## src/rtl/mul_unit_if.sv

```systemverilog
// Operand/result bundle for the pipelined 32x32 multiplier.
// The issuing stage holds the master side and the multiplier holds the slave side.
interface mul_unit_if;
    logic        in_valid;
    logic [31:0] in1;
    logic [31:0] in2;
    logic        sgn1;
    logic        sgn2;
    logic        out_valid;
    logic [31:0] out_hi;
    logic [31:0] out_lo;

    modport master (output in_valid, in1, in2, sgn1, sgn2,
                    input  out_valid, out_hi, out_lo);
    modport slave  (input  in_valid, in1, in2, sgn1, sgn2,
                    output out_valid, out_hi, out_lo);
endinterface

```

## src/rtl/mul_unit.sv

```systemverilog
// Fixed 9-cycle, fully pipelined 32x32->64 multiplier. Sign and magnitude are split
// at the input, the magnitudes are multiplied four multiplier bits per stage, and the
// sign is applied at the output.
module mul_pp (
    input  logic [31:0] mag,
    input  logic [3:0]  nib,
    output logic [35:0] pp
);
    always_comb begin
        pp = '0;
        for (int b = 0; b < 4; b++)
            if (nib[b]) pp = pp + ({4'b0, mag} << b);
    end
endmodule

module mul_unit (
    input  logic      clk,
    input  logic      rst,
    mul_unit_if.slave bus
);
    localparam int STAGES = 8;
    localparam int REM_W  = 4 * 36;

    // Unconsumed multiplier nibbles, packed as a triangle. After stage s there are
    // 8-s nibbles left, so every stored bit is used later in the pipe.
    function automatic int rem_off(input int s);
        return 4 * (8 * s - (s * (s - 1)) / 2);
    endfunction

    logic                     neg1, neg2;
    logic [31:0]              mag1, mag2;
    logic [STAGES-1:0][31:0]  mag1_p;
    logic [REM_W-1:0]         rem;
    logic [STAGES:1][63:0]    acc_p;
    logic [STAGES:0]          np_p;
    logic [STAGES:0]          vld_pipe;
    logic [63:0]              product;

    always_comb begin
        neg1 = bus.sgn1 & bus.in1[31];
        neg2 = bus.sgn2 & bus.in2[31];
        mag1 = neg1 ? -bus.in1 : bus.in1;
        mag2 = neg2 ? -bus.in2 : bus.in2;
    end

    always_ff @(posedge clk or posedge rst) begin
        if (rst) begin
            mag1_p[0]   <= '0;
            rem[31:0]   <= '0;
            np_p[0]     <= 1'b0;
            vld_pipe[0] <= 1'b0;
        end else begin
            mag1_p[0]   <= mag1;
            rem[31:0]   <= mag2;
            np_p[0]     <= neg1 ^ neg2;
            vld_pipe[0] <= bus.in_valid;
        end
    end

    for (genvar k = 1; k <= STAGES; k++) begin : g_stage
        localparam int OFF_IN = rem_off(k - 1);
        logic [35:0] pp;
        logic [63:0] sum;

        mul_pp u_pp (.mag(mag1_p[k-1]), .nib(rem[OFF_IN +: 4]), .pp(pp));

        if (k == 1) begin : g_first
            assign sum = {28'd0, pp};
        end else begin : g_rest
            assign sum = acc_p[k-1] + ({28'd0, pp} << (4 * (k - 1)));
        end

        always_ff @(posedge clk or posedge rst) begin
            if (rst) begin
                acc_p[k]    <= '0;
                np_p[k]     <= 1'b0;
                vld_pipe[k] <= 1'b0;
            end else begin
                acc_p[k]    <= sum;
                np_p[k]     <= np_p[k-1];
                vld_pipe[k] <= vld_pipe[k-1];
            end
        end

        // The last stage has no successor, so mag1 and the leftover nibbles stop here.
        if (k < STAGES) begin : g_fwd
            localparam int OFF_OUT = rem_off(k);
            always_ff @(posedge clk or posedge rst) begin
                if (rst) begin
                    mag1_p[k]                             <= '0;
                    rem[OFF_OUT +: 4*(STAGES-k)]          <= '0;
                end else begin
                    mag1_p[k]                             <= mag1_p[k-1];
                    rem[OFF_OUT +: 4*(STAGES-k)]          <= rem[OFF_IN+4 +: 4*(STAGES-k)];
                end
            end
        end
    end

    // A zero magnitude negates to zero, so no -0 special case is needed.
    assign product       = np_p[STAGES] ? -acc_p[STAGES] : acc_p[STAGES];
    assign bus.out_hi    = product[63:32];
    assign bus.out_lo    = product[31:0];
    assign bus.out_valid = vld_pipe[STAGES];
endmodule

```

## src/flat_wrapper.sv

```systemverilog
// flat-port wrapper written by rule: the top's interface ports become plain ports
module mul_unit_flat 
  (clk, rst, bus_in_valid, bus_in1, bus_in2, bus_sgn1, bus_sgn2, bus_out_valid, bus_out_hi, bus_out_lo);
  mul_unit_if bus_i ();
  input  logic clk;
  input  logic rst;
  input wire logic [$bits(bus_i.in_valid)-1:0] bus_in_valid;
  input wire logic [$bits(bus_i.in1)-1:0] bus_in1;
  input wire logic [$bits(bus_i.in2)-1:0] bus_in2;
  input wire logic [$bits(bus_i.sgn1)-1:0] bus_sgn1;
  input wire logic [$bits(bus_i.sgn2)-1:0] bus_sgn2;
  output wire logic [$bits(bus_i.out_valid)-1:0] bus_out_valid;
  output wire logic [$bits(bus_i.out_hi)-1:0] bus_out_hi;
  output wire logic [$bits(bus_i.out_lo)-1:0] bus_out_lo;
  assign bus_i.in_valid = bus_in_valid;
  assign bus_i.in1 = bus_in1;
  assign bus_i.in2 = bus_in2;
  assign bus_i.sgn1 = bus_sgn1;
  assign bus_i.sgn2 = bus_sgn2;
  assign bus_out_valid = bus_i.out_valid;
  assign bus_out_hi = bus_i.out_hi;
  assign bus_out_lo = bus_i.out_lo;
  mul_unit u_core (.clk(clk), .rst(rst), .bus(bus_i));
endmodule
```

## config.mk

```make
export PLATFORM = ihp-sg13g2
export DESIGN_NAME = mul_unit_flat
export DESIGN_NICKNAME = d
export VERILOG_FILES = /design/src/rtl/mul_unit_if.sv /design/src/rtl/mul_unit.sv /design/src/flat_wrapper.sv
export SDC_FILE = /design/constraint.sdc
export NUM_CORES = 2
export LEC_CHECK = 0
export BUFFER_PORTS_ARGS = -buffer_cell sg13g2_buf_2
export CAP_MARGIN = 20
export CORE_UTILIZATION = 52
export DETAILED_ROUTE_END_ITERATION = 8
export GPL_TIMING_DRIVEN = 1
export PLACE_DENSITY = 0.77
export RECOVER_POWER = 25
export SLEW_MARGIN = 20
export SYNTH_ARGS = -nofsm -noshare
export SYNTH_HDL_FRONTEND = slang
export SYNTH_SLANG_ARGS = --single-unit
```

## constraint.sdc

```tcl
create_clock -name clk -period 63 [get_ports clk]
set_input_delay 18.9 -clock clk [delete_from_list [all_inputs] [get_ports clk]]
set_output_delay 18.9 -clock clk [all_outputs]
set_load 0.02 [all_outputs]
```

## ihp-sg13g2_excerpts/config.mk

```make
# From ihp-sg13g2/config.mk (excerpt)
# The design's config.mk overrides what is set with ?=.
export DONT_USE_CELLS += \
sg13g2_lgcp_1 \
sg13g2_sighold \
sg13g2_slgcp_1 \
sg13g2_dfrbp_2
export CORE_MARGIN ?= 17.5
export PLACE_DENSITY ?= 0.65
export MIN_ROUTING_LAYER    ?= Metal2
export MAX_ROUTING_LAYER    ?= Metal5
```

## ihp-sg13g2_excerpts/tech.lef

```lef
# From ihp-sg13g2/lef/sg13g2_tech.lef (excerpt)
LAYER Metal1
  TYPE ROUTING ;
  DIRECTION HORIZONTAL ;
  PITCH 0.42 ;
  WIDTH 0.16 ;
END Metal1
LAYER Metal2
  TYPE ROUTING ;
  DIRECTION VERTICAL ;
  PITCH 0.48 ;
  WIDTH 0.20 ;
END Metal2
LAYER Metal3
  TYPE ROUTING ;
  DIRECTION HORIZONTAL ;
  PITCH 0.42 ;
  WIDTH 0.20 ;
END Metal3
LAYER Metal4
  TYPE ROUTING ;
  DIRECTION VERTICAL ;
  PITCH 0.48 ;
  WIDTH 0.20 ;
END Metal4
LAYER Metal5
  TYPE ROUTING ;
  DIRECTION HORIZONTAL ;
  PITCH 0.42 ;
  WIDTH 0.20 ;
END Metal5
# From ihp-sg13g2/lef/sg13g2_stdcell.lef (excerpt)
SITE CoreSite
  CLASS CORE ;
  SIZE 0.48 BY 3.78 ;
END CoreSite
```

## ihp-sg13g2_excerpts/setRC.tcl

```tcl
# From ihp-sg13g2/setRC.tcl (excerpt)
# kohm/um and pF/um, for estimates until the routed wires are extracted.
set_layer_rc -layer Metal2 -resistance 2.53519E-03 -capacitance 1.69121E-04
set_layer_rc -layer Metal3 -resistance 1.54329E-03 -capacitance 1.82832E-04
set_layer_rc -layer Metal4 -resistance 6.31424E-04 -capacitance 1.66454E-04
set_layer_rc -layer Metal5 -resistance 6.84051E-04 -capacitance 8.57431E-05
set_wire_rc -signal -resistance 2.07259E-03 -capacitance 1.73072E-04
set_wire_rc -clock -resistance 2.48603E-03 -capacitance 1.44812E-04
```

## ihp-sg13g2_excerpts/cells.lib

```liberty
/* Parts of the Liberty data used for synthesis and timing (excerpt, values as in the source). It
   holds, for a selection of cell families, the type with the most total area after synthesis. Some
   cells of the worst setup path after layout are included. Some of that path's arcs have their
   delay table, with only the index points near the path's slews and loads. Further tables are
   examples, with their first few index points only. Other cells, attributes and tables are omitted.
   */
/* ihp-sg13g2/lib/sg13g2_stdcell_typ_1p20V_25C.lib */
library (sg13g2_stdcell_typ_1p20V_25C) {
  delay_model : table_lookup;
  capacitive_load_unit (1,pf);
  leakage_power_unit : "1pW";
  time_unit : "1ns";
  voltage_unit : "1V";
  input_threshold_pct_fall : 50;
  input_threshold_pct_rise : 50;
  nom_temperature : 25;
  nom_voltage : 1.2;
  output_threshold_pct_fall : 50;
  output_threshold_pct_rise : 50;
  slew_lower_threshold_pct_fall : 20;
  slew_lower_threshold_pct_rise : 20;
  slew_upper_threshold_pct_fall : 80;
  slew_upper_threshold_pct_rise : 80;
  operating_conditions (sg13g2_stdcell_typ_1p20V_25C) {
    process : 1;
    temperature : 25;
    voltage : 1.2;
  }
  lu_table_template (TIMING_DELAY_7x7ds1) {
    variable_1 : input_net_transition;
    variable_2 : total_output_net_capacitance;
  }
  power_lut_template (passive_POWER_7x1ds1) {
    variable_1 : input_transition_time;
  }
  cell (sg13g2_a21oi_1) {
    area : 9.072;
    pin (Y) {
      direction : "output";
      function : "!((A1*A2)+B1)";
      timing () {
        related_pin : "A1";
        timing_sense : negative_unate;
        timing_type : combinational;
        cell_fall (TIMING_DELAY_7x7ds1) {
          index_1 ("0.174, 0.3294");
          index_2 ("0.001, 0.0234, 0.039");
          values ( \
            "0.0868663, 0.213236, 0.281434", \
            "0.112125, 0.271752, 0.351187" \
          );
        }
      }
    }
    pin (A1) {
      direction : "input";
      capacitance : 0.00301392;
    }
    pin (A2) {
      direction : "input";
      capacitance : 0.00304949;
    }
    pin (B1) {
      direction : "input";
      capacitance : 0.00287829;
    }
  }
  cell (sg13g2_dfrbpq_1) {
    area : 48.9888;
    cell_leakage_power : 510.516;
    pin (Q) {
      direction : "output";
      function : "IQ";
    }
    pin (CLK) {
      direction : "input";
      capacitance : 0.00276968;
      internal_power () {
        rise_power (passive_POWER_7x1ds1) {
          index_1 ("0.0186, 0.0966");
          values ( \
            "0.0110468, 0.0106605" \
          );
        }
      }
    }
    pin (D) {
      direction : "input";
      capacitance : 0.00141962;
    }
    pin (RESET_B) {
      direction : "input";
      capacitance : 0.00508666;
    }
    ff (IQ,IQN) {
      clear : "RESET_B'";
      clocked_on : "CLK";
      next_state : "D";
    }
  }
  cell (sg13g2_nand2b_2) {
    area : 14.5152;
    pin (Y) {
      direction : "output";
      function : "!(!A_N*B)";
      timing () {
        related_pin : "B";
        timing_sense : negative_unate;
        timing_type : combinational;
        cell_fall (TIMING_DELAY_7x7ds1) {
          index_1 ("0.0186, 0.0966, 0.174, 0.3294");
          index_2 ("0.001, 0.0468");
          values ( \
            "0.0274965, 0.129096", \
            "0.0485484, 0.170376", \
            "0.0602434, 0.206255", \
            "0.0761152, 0.262702" \
          );
        }
      }
    }
    pin (A_N) {
      direction : "input";
      capacitance : 0.00219968;
    }
    pin (B) {
      direction : "input";
      capacitance : 0.00561566;
    }
  }
  cell (sg13g2_nor2b_1) {
    area : 9.072;
    pin (Y) {
      direction : "output";
      function : "!(A+!B_N)";
      timing () {
        related_pin : "B_N";
        timing_sense : positive_unate;
        timing_type : combinational;
        cell_rise (TIMING_DELAY_7x7ds1) {
          index_1 ("0.0186, 0.0966, 0.174, 0.3294");
          index_2 ("0.001, 0.0234, 0.039");
          values ( \
            "0.0718906, 0.203199, 0.292994", \
            "0.105429, 0.236985, 0.327056", \
            "0.126989, 0.258726, 0.348764", \
            "0.15766, 0.290193, 0.380441" \
          );
        }
      }
    }
    pin (A) {
      direction : "input";
      capacitance : 0.00292348;
    }
    pin (B_N) {
      direction : "input";
      capacitance : 0.00226593;
    }
  }
  cell (sg13g2_o21ai_1) {
    area : 9.072;
    cell_leakage_power : 126.64;
    pin (Y) {
      direction : "output";
      function : "!((A1+A2)*B1)";
      timing () {
        related_pin : "A2";
        timing_sense : negative_unate;
        timing_type : combinational;
        cell_rise (TIMING_DELAY_7x7ds1) {
          index_1 ("0.0186, 0.0966");
          index_2 ("0.001, 0.0234");
          values ( \
            "0.0584838, 0.216364", \
            "0.0878974, 0.251992" \
          );
        }
      }
    }
    pin (A1) {
      direction : "input";
      capacitance : 0.00337155;
    }
    pin (A2) {
      direction : "input";
      capacitance : 0.0033406;
    }
    pin (B1) {
      direction : "input";
      capacitance : 0.00320963;
    }
  }
  cell (sg13g2_or3_1) {
    area : 12.7008;
    pin (X) {
      direction : "output";
      function : "(A+B+C)";
      timing () {
        related_pin : "C";
        timing_sense : positive_unate;
        timing_type : combinational;
        cell_fall (TIMING_DELAY_7x7ds1) {
          index_1 ("0.0186, 0.0966, 0.174");
          index_2 ("0.001, 0.0234");
          values ( \
            "0.11264, 0.18736", \
            "0.141305, 0.216676", \
            "0.164365, 0.241043" \
          );
        }
      }
    }
    pin (A) {
      direction : "input";
      capacitance : 0.00259423;
    }
    pin (B) {
      direction : "input";
      capacitance : 0.00252763;
    }
    pin (C) {
      direction : "input";
      capacitance : 0.00240308;
    }
  }
  cell (sg13g2_xnor2_1) {
    area : 14.5152;
    cell_leakage_power : 194.767;
    pin (Y) {
      direction : "output";
      function : "!(A^B)";
    }
    pin (A) {
      direction : "input";
      capacitance : 0.00562179;
    }
    pin (B) {
      direction : "input";
      capacitance : 0.00508831;
    }
  }
}
```

=== After elaboration in Yosys (flattened, before gate mapping) ===
Index checks and enable logic that the tools add are counted.

* Input bits: 69
* Flip-flop bits (word level): 902
* Output and inout bits: 65
* Memory bits (writable): 0
* ROM bits: 0
* Memories: 0
* Bits in latches: 0
* Word-level logic and storage cells: 114

* Equal/unequal tests: 0
* Muxes and demuxes: 35
* Add/sub/neg operators: 34
* Reduce and logical (&&, ||, !) cells: 0
* Divide/modulo/power cells: 0
* Multiply operators: 0
* Shifts and indexed selects: 0
* Bitwise logic cells: 3
* $lt $le $gt $ge: 0

{| class="wikitable"
|+ Operators with widths
! operator !! number
|-
| $mux W36 || 24
|-
| $mux W32 || 10
|-
| $add A36 B33 Y36 || 8
|-
| $add A36 B34 Y36 || 8
|-
| $add A36 B35 Y36 || 8
|-
| $add A64 B44 Y64 || 1
|-
| $add A64 B48 Y64 || 1
|-
| $add A64 B52 Y64 || 1
|-
| $add A64 B56 Y64 || 1
|-
| $add A64 B60 Y64 || 1
|-
| $add A64 B64 Y64 || 1
|-
| $mux W64 || 1
|-
| $neg A32 Y32 || 2
|-
| $neg A64 Y64 || 1
|-
| $add A36 B40 Y41 || 1
|-
| $and A1 B1 Y1 || 2
|-
| $xor A1 B1 Y1 || 1
|}

=== Longest topological paths before layout ===
* Word-level depth: 8
* Mapped depth: 58
* Gate-level depth less buffers: 35

=== Cells and area by module ===
Synthesis repeated with hierarchy kept, for this count alone.

* Cell total of the unflattened synthesis: 15637
* Area total of the unflattened synthesis: 192793.3 um2

{| class="wikitable"
|+ Modules (own cells, without submodules)
! module !! times used !! cells an instance !! area each (um2)
|-
| mul_pp || 8 || 1545 || 15961.7
|-
| mul_unit || 1 || 3277 || 65099.5
|}

=== Worst setup path before layout ===
OpenSTA, ideal clock, no wires.

* Path type: reg2out
* Start: register u_core.acc_p[449] in the netlist's numbering
* End: output port bus_out_hi[31]
* Data arrival time: 4.844 ns
* Path slack: 39.256 ns
* Data required time: 44.100 ns
* Buffers on the path: 10
* Cell stages (with the launch flop): 45
* Cells stage by stage: dfrbpq_1 > nor3_1 > nand2b_1 > or3_1 > buf_2 > or3_1 > buf_2 > or3_1 > buf_2 > nor3_1 > nor2b_1 > nor2b_1 > nand2b_2 > or3_1 > buf_1 > nor3_2 > nand4_1 > buf_2 > [... 9 more ...] > buf_2 > or3_1 > buf_1 > nor3_1 > nor2b_1 > nand2b_2 > nor3_1 > nand2b_1 > nor3_1 > nand2b_2 > nor3_1 > nand2b_1 > nor3_1 > nand2b_1 > or3_1 > buf_2 > o21ai_1 > xnor2_1

* Longest elaborated chain between the ends: 2

{| class="wikitable"
|+ RTL lines
! element !! RTL line !! RTL
|-
| start, declared || mul_unit.sv:34 || <nowiki>logic [STAGES:1][63:0] acc_p;</nowiki>
|-
| start signal, assigned by index || mul_unit.sv:79 || <nowiki>acc_p[k] <= sum;</nowiki>
|-
| $neg A64 Y64 || mul_unit.sv:101 || <nowiki>assign product = np_p[STAGES] ? -acc_p[STAGES] : acc_p[STAGES];</nowiki>
|-
| $mux W64 || mul_unit.sv:101 ||
|-
| end, declared || flat_wrapper.sv:13 || <nowiki>output wire logic [$bits(bus_i.out_hi)-1:0] bus_out_hi;</nowiki>
|}

No other way between the ends.

=== Worst setup path after layout ===
* Start: register u_core.acc_p[448] in the netlist's numbering
* End: output port bus_out_hi[30]

Same word-level chain as after synthesis.

=== The excerpt's cells in the synthesized netlist ===
{| class="wikitable"
|+ Cells by type
! cell type !! number !! area (um2)
|-
| dfrbpq_1 || 823 || 40317.8
|-
| xnor2_1 || 1105 || 16039.3
|-
| o21ai_1 || 1235 || 11203.9
|-
| a21oi_1 || 1047 || 9498.4
|-
| or3_1 || 155 || 1968.6
|-
| nor2b_1 || 160 || 1451.5
|-
| nand2b_2 || 6 || 87.1
|-
| types not in the excerpt (43) || 10872 || 109727.6
|-
| total || 15403 || 190294.2
|}

=== Slew, load and delay along the final worst setup path ===
With extracted wires. A load is pins plus wire; the timer also models wire resistance, so a delay can differ from the table's value at that load.

* Path type: reg2out
* Clock arrival at the launching flip-flop: 0.3875 ns

{| class="wikitable"
|+ Arc by arc
! cell type !! pins !! transitions !! wire delay to the input (ns) !! input transition (ns) !! output load (pF) !! cell delay (ns) !! arrival at the output (ns)
|-
| dfrbpq_1 || CLK->Q || rise->fall || 0.0000 || 0.0229 || 0.0164 || 0.1940 || 0.5815
|-
| nor3_1 || B->Y || fall->rise || 0.0001 || 0.0583 || 0.0129 || 0.1903 || 0.7718
|-
| nand2b_1 || B->Y || rise->fall || 0.0002 || 0.1924 || 0.0144 || 0.1534 || 0.9255
|-
| or3_1 || C->X || fall->fall || 0.0002 || 0.1133 || 0.0105 || 0.1782 || 1.1038
|-
| or3_1 || C->X || fall->fall || 0.0001 || 0.0560 || 0.0163 || 0.1773 || 1.2812
|-
| or3_1 || C->X || fall->fall || 0.0004 || 0.0748 || 0.0154 || 0.1813 || 1.4629
|-
| nor3_1 || C->Y || fall->rise || 0.0002 || 0.0717 || 0.0091 || 0.1454 || 1.6085
|-
| nor2b_1 || B_N->Y || rise->rise || 0.0002 || 0.1508 || 0.0073 || 0.1576 || 1.7662
|-
| nor2b_1 || B_N->Y || rise->rise || 0.0001 || 0.0789 || 0.0116 || 0.1598 || 1.9260
|-
| nand2b_2 || B->Y || rise->fall || 0.0002 || 0.1122 || 0.0109 || 0.0784 || 2.0046
|-
| or3_1 || C->X || fall->fall || 0.0001 || 0.0582 || 0.0181 || 0.1843 || 2.1890
|-
| nor3_2 || C->Y || fall->rise || 0.0003 || 0.0811 || 0.0177 || 0.1419 || 2.3312
|-
| [... 13 more ...] || -- || -- || -- || -- || -- || -- || --
|-
| nand2b_1 || B->Y || rise->fall || 0.0001 || 0.1449 || 0.0144 || 0.1398 || 4.7002
|-
| nor3_1 || C->Y || fall->rise || 0.0002 || 0.1062 || 0.0126 || 0.1895 || 4.8898
|-
| nand2b_2 || B->Y || rise->fall || 0.0002 || 0.1951 || 0.0130 || 0.1022 || 4.9922
|-
| nor3_1 || C->Y || fall->rise || 0.0002 || 0.0763 || 0.0104 || 0.1594 || 5.1518
|-
| nand2b_1 || B->Y || rise->fall || 0.0002 || 0.1669 || 0.0118 || 0.1331 || 5.2850
|-
| nor3_1 || C->Y || fall->rise || 0.0001 || 0.0948 || 0.0080 || 0.1436 || 5.4288
|-
| nand2b_1 || B->Y || rise->fall || 0.0001 || 0.1413 || 0.0126 || 0.1298 || 5.5586
|-
| o21ai_1 || A2->Y || fall->rise || 0.0001 || 0.0958 || 0.0108 || 0.1593 || 5.7180
|-
| nor2b_1 || B_N->Y || rise->rise || 0.0001 || 0.1429 || 0.0252 || 0.2596 || 5.9777
|-
| a21oi_1 || A1->Y || rise->fall || 0.0010 || 0.2193 || 0.0062 || 0.1256 || 6.1043
|-
| xor2_1 || B->X || fall->fall || 0.0001 || 0.0940 || 0.0067 || 0.1271 || 6.2314
|-
| buf_2 || A->X || fall->fall || 0.0001 || 0.0722 || 0.0239 || 0.1168 || 6.3483
|}

* Data arrival time: 6.3489 ns
* Data required time: 44.1000 ns
* Path slack: 37.7511 ns

==> impl_metrics.py <==
metrics = {
    "floorplanning": {
        "die_area_sq_um": 410000,
        "die_h_um": 640,
        "io_pins": 134,
        "core_area_sq_um": 363000,
        "initial_core_util_pct": 52.4,
        "rows": 159,
        "die-width_um": 640,
        "tap_cells": 0,
    },
    "pwr": {
        "p_switching_w": 0.00120,
        "p_int_w": 0.00196,
        "power-per-cell-area_nw_per_um2": 17.5,
        "switching_share_pct": 37.7,
        "p_comb_share_pct": 52.4,
        "p_leak_nw": 12200,
        "total_power_w": 0.00317,
        "power_frac_seq_pct": 32.8,
        "pwr-share-clk_pct": 14.8,
        "peakVddDrop_uv": 735,
    },
    "synth": {
        "yosys_register_bits": 823,
        "synth_area_sq_um": 190000,
        "synth_cell_types": 50,
        "ys_seq_area_share_pct": 21.2,
        "syn_area_per_cell_sq_um": 12.4,
        "synthCells": 15400,
        "yosys_warnings": 1,
        "syn_nets": 15500,
    },
    "sta": {
        "fin_crit_ps": 25250,
        "tightest_slew_ps": 623,
        "setup_viol": 0,
        "fanout_violations": 1,
        "setup_tns_ps": 0,
        "fin_ws_ps": 37750,
        "final.hold.worst_slack_ps": 177,
        "rsz0062_at_grt": "no",
        "fin_worst_skew_ps": 61.7,
        "fmaxAchievable_mhz": 39.6,
        "period_share_pct": 40.1,
        "finalMaxSlewViolations": 0,
        "hold_viol_final": 0,
        "relSlewSlack_pct": 75.1,
    },
    "placement": {
        "pre_cts_slack_ps": 37980,
        "place_congestion": 0.476,
        "portBuffers": 133,
        "dpl.hpwl_um": 265000,
        "placedCellCount": 14500,
    },
    "worst_hold_path": {
        "min_path_type": "reg -> reg",
    },
    "clock_tree": {
        "insertion_delay_ps": 410,
        "htreeDepth": 4,
        "cts_resized": 0,
        "postCtsSetupRepairBufs": 0,
        "clkSinkCount": 823,
        "clk_path_buf_depth": 3,
        "cts_hold_buffers": 0,
        "cts_tree": "done",
        "clk_pin_slew_ps": 30,
        "cts_made_buffers": 121,
        "cts-root-buf": "buf_16",
    },
    "global_route": {
        "grt_use_total_pct": 10.1,
        "grt_max_degree": 17,
        "grt_overflow": 0,
        "grt_pass1_wl_um": 547000,
        "grt_pass1_vias": 90800,
        "antenna_found_initial": 1,
    },
    "routing": {
        "dr_wl_metal3_um": 129000,
        "wl_metal4_um": 19300,
        "firstDrtPassIters": 5,
        "vias": 98500,
        "wirelength_um": 332000,
        "vias_per_cell": 6.75,
        "wl_per_cell_um": 22.8,
        "drc": 0,
        "drt.antenna.violating_nets": 0,
        "dr.max_layer_used": "Metal5",
        "wl_metal2_um": 184000,
        "drt_iter0_markers": 6934,
    },
    "run_status": {
        "violations": "max-fanout violations",
        "status": "finished, violations left",
    },
    "critical_path": {
        "crit_top_cell": "nor3_1",
        "cpMaxStageDelayCell": "or4_1",
        "required_ps": 44100,
        "cp_slowest_stage_delay_ps": 330,
        "crit_fanout": 4,
        "cp.arrival_ps": 6350,
        "start_kind": "register",
        "endpoint_kind": "output port",
        "crit_type": "reg -> out",
    },
    "finish": {
        "layout.nets": 14600,
        "area_growth_pct": -5.07,
        "layout-drive-gt1-share_pct": 3.87,
        "num_antenna_cells": 0,
        "stdcell_count": 14600,
    },
    "job": {
        "cap_violations": 0,
    },
}
cell type report:
| cell class | instances | area [sq um] |
|---|---|---|
| inverter | 549 | 3160 |
| tie | 1 | 7.26 |
| clock buffer | 130 | 5900 |
| clock inverter | 3 | 16.3 |
| multi-input combinational | 11700 | 121000 |
| timing repair buffer | 1407 | 10500 |
| fill | 21900 | 183000 |
| sequential | 823 | 40300 |
path summary, 6_finish.rpt:
kind                       slack (ps)                 to         startpoint  depth (start not counted)
max reg2reg                     55270  u_core.acc_p[102]     u_core.rem[32]                         38
max in group asynchronous       42120  u_core.acc_p[139]                rst                         10
min reg2reg                       180     u_core.rem[86]     u_core.rem[66]                          0
max                             37750     bus_out_hi[30]  u_core.acc_p[448]                         36
min in group asynchronous       18870  u_core.acc_p[305]                rst                          2
min                               180     u_core.rem[86]     u_core.rem[66]                          0
state kept, by name, indices dropped and copies added, names as in the netlist:
register,cells
u_core.bus.out_valid,1
u_core.acc_p,405
u_core.mag1_p,256
u_core.vld_pipe,8
u_core.rem,144
u_core.np_p,9
routing by layer:
metal / vias up / global-route usage [%]
Metal1: 51300 / -
Metal2: 43700 / 27.0
Metal3: 3467 / 14.2
Metal4: 38 / 0.283
Metal5: - / 0
worst max-delay path: cells and delay by family, from the launching register on:
family | cells | cell delay, ps
xor gates and xnor gates | 1 | 130
DFF | 1 | 190
AOI/OAI and AO/OA | 2 | 290
and+or+nand+nor | 32 | 5210
buffers and inverters | 1 | 120
logic make-up after synthesis:
family          count (synthesis)  synth area share [%]
other cells                     1               0.00381
buf+inv                      2904                  15.3
compound gates               3532                  19.3
mux                           232                  2.47
simple gates                 6533                  31.2
xor+xnor                     1378                  10.5
flops                         823                  21.2
power groups by stage:
stage / Sequential, W / Combinational (W) / Clock [W]
floorplan: 0.00103 / 0.00162 / 0
global placement: 0.00105 / 0.00161 / 0
detailed placement: 0.00105 / 0.00164 / 0
CTS: 0.00104 / 0.00165 / 0.000470
global route: 0.00105 / 0.00185 / 0.000490
finish: 0.00104 / 0.00166 / 0.000469
stage by stage:
step                instance area [sq um]  utilization (%)
floorplan                          190000                -
global route                       181000             49.7
CTS                                181000             49.7
finish                             181000             49.7
global placement                   175000             48.1
detailed placement                 175000             48.1
cell usage after synthesis, drive strengths merged:
| cell | n | share of area [%] |
|---|---|---|
| a21o | 474 | 3.2 |
| a21oi | 1102 | 5.4 |
| a221oi | 383 | 2.9 |
| a22oi | 338 | 1.9 |
| and2 | 355 | 1.7 |
| and3 | 190 | 1.3 |
| and4 | 112 | 0.86 |
| buf | 2354 | 14 |
| dfrbpq | 823 | 21 |
| dlygate4sd1 | 1 | 0.0076 |
| inv | 549 | 1.7 |
| mux2 | 208 | 2.0 |
| mux4 | 24 | 0.48 |
| nand2 | 1551 | 6.0 |
| nand2b | 307 | 1.5 |
| nand3 | 787 | 3.8 |
| nand3b | 117 | 0.78 |
| nand4 | 316 | 1.8 |
| nor2 | 1271 | 4.9 |
| nor2b | 166 | 0.80 |
| nor3 | 555 | 2.8 |
| nor4 | 296 | 2.0 |
| o21ai | 1235 | 5.9 |
| or2 | 233 | 1.1 |
| or3 | 161 | 1.1 |
| or4 | 116 | 0.89 |
| tielo | 1 | 0.0038 |
| xnor2 | 1105 | 8.4 |
| xor2 | 273 | 2.1 |
cells in the final DEF (no fill, tap or decap), types with 7 or more instances in the layout:
| master | n |
|---|---|
| a21oi_1 | 1047 |
| nand2_2 | 24 |
| inv_2 | 43 |
| a21o_1 | 466 |
| nand3_1 | 787 |
| nor3_1 | 522 |
| nor2_2 | 14 |
| a21o_2 | 8 |
| xor2_1 | 273 |
| inv_4 | 17 |
| or4_1 | 114 |
| a22oi_1 | 338 |
| or2_1 | 226 |
| nor2b_1 | 160 |
| and4_1 | 108 |
| nor2_1 | 1257 |
| buf_16 | 130 |
| nor4_2 | 61 |
| nand2_1 | 1527 |
| buf_1 | 1273 |
| inv_1 | 492 |
| nand4_1 | 316 |
| mux4_1 | 24 |
| xnor2_1 | 1105 |
| nor4_1 | 235 |
| dfrbpq_1 | 823 |
| nand3b_1 | 117 |
| mux2_1 | 199 |
| a21oi_2 | 55 |
| or2_2 | 7 |
| nand2b_1 | 301 |
| or3_1 | 155 |
| a221oi_1 | 383 |
| buf_2 | 134 |
| and3_1 | 185 |
| mux2_2 | 9 |
| o21ai_1 | 1235 |
| and2_1 | 354 |
| nor3_2 | 33 |
Power figures use the tool's default switching activity.
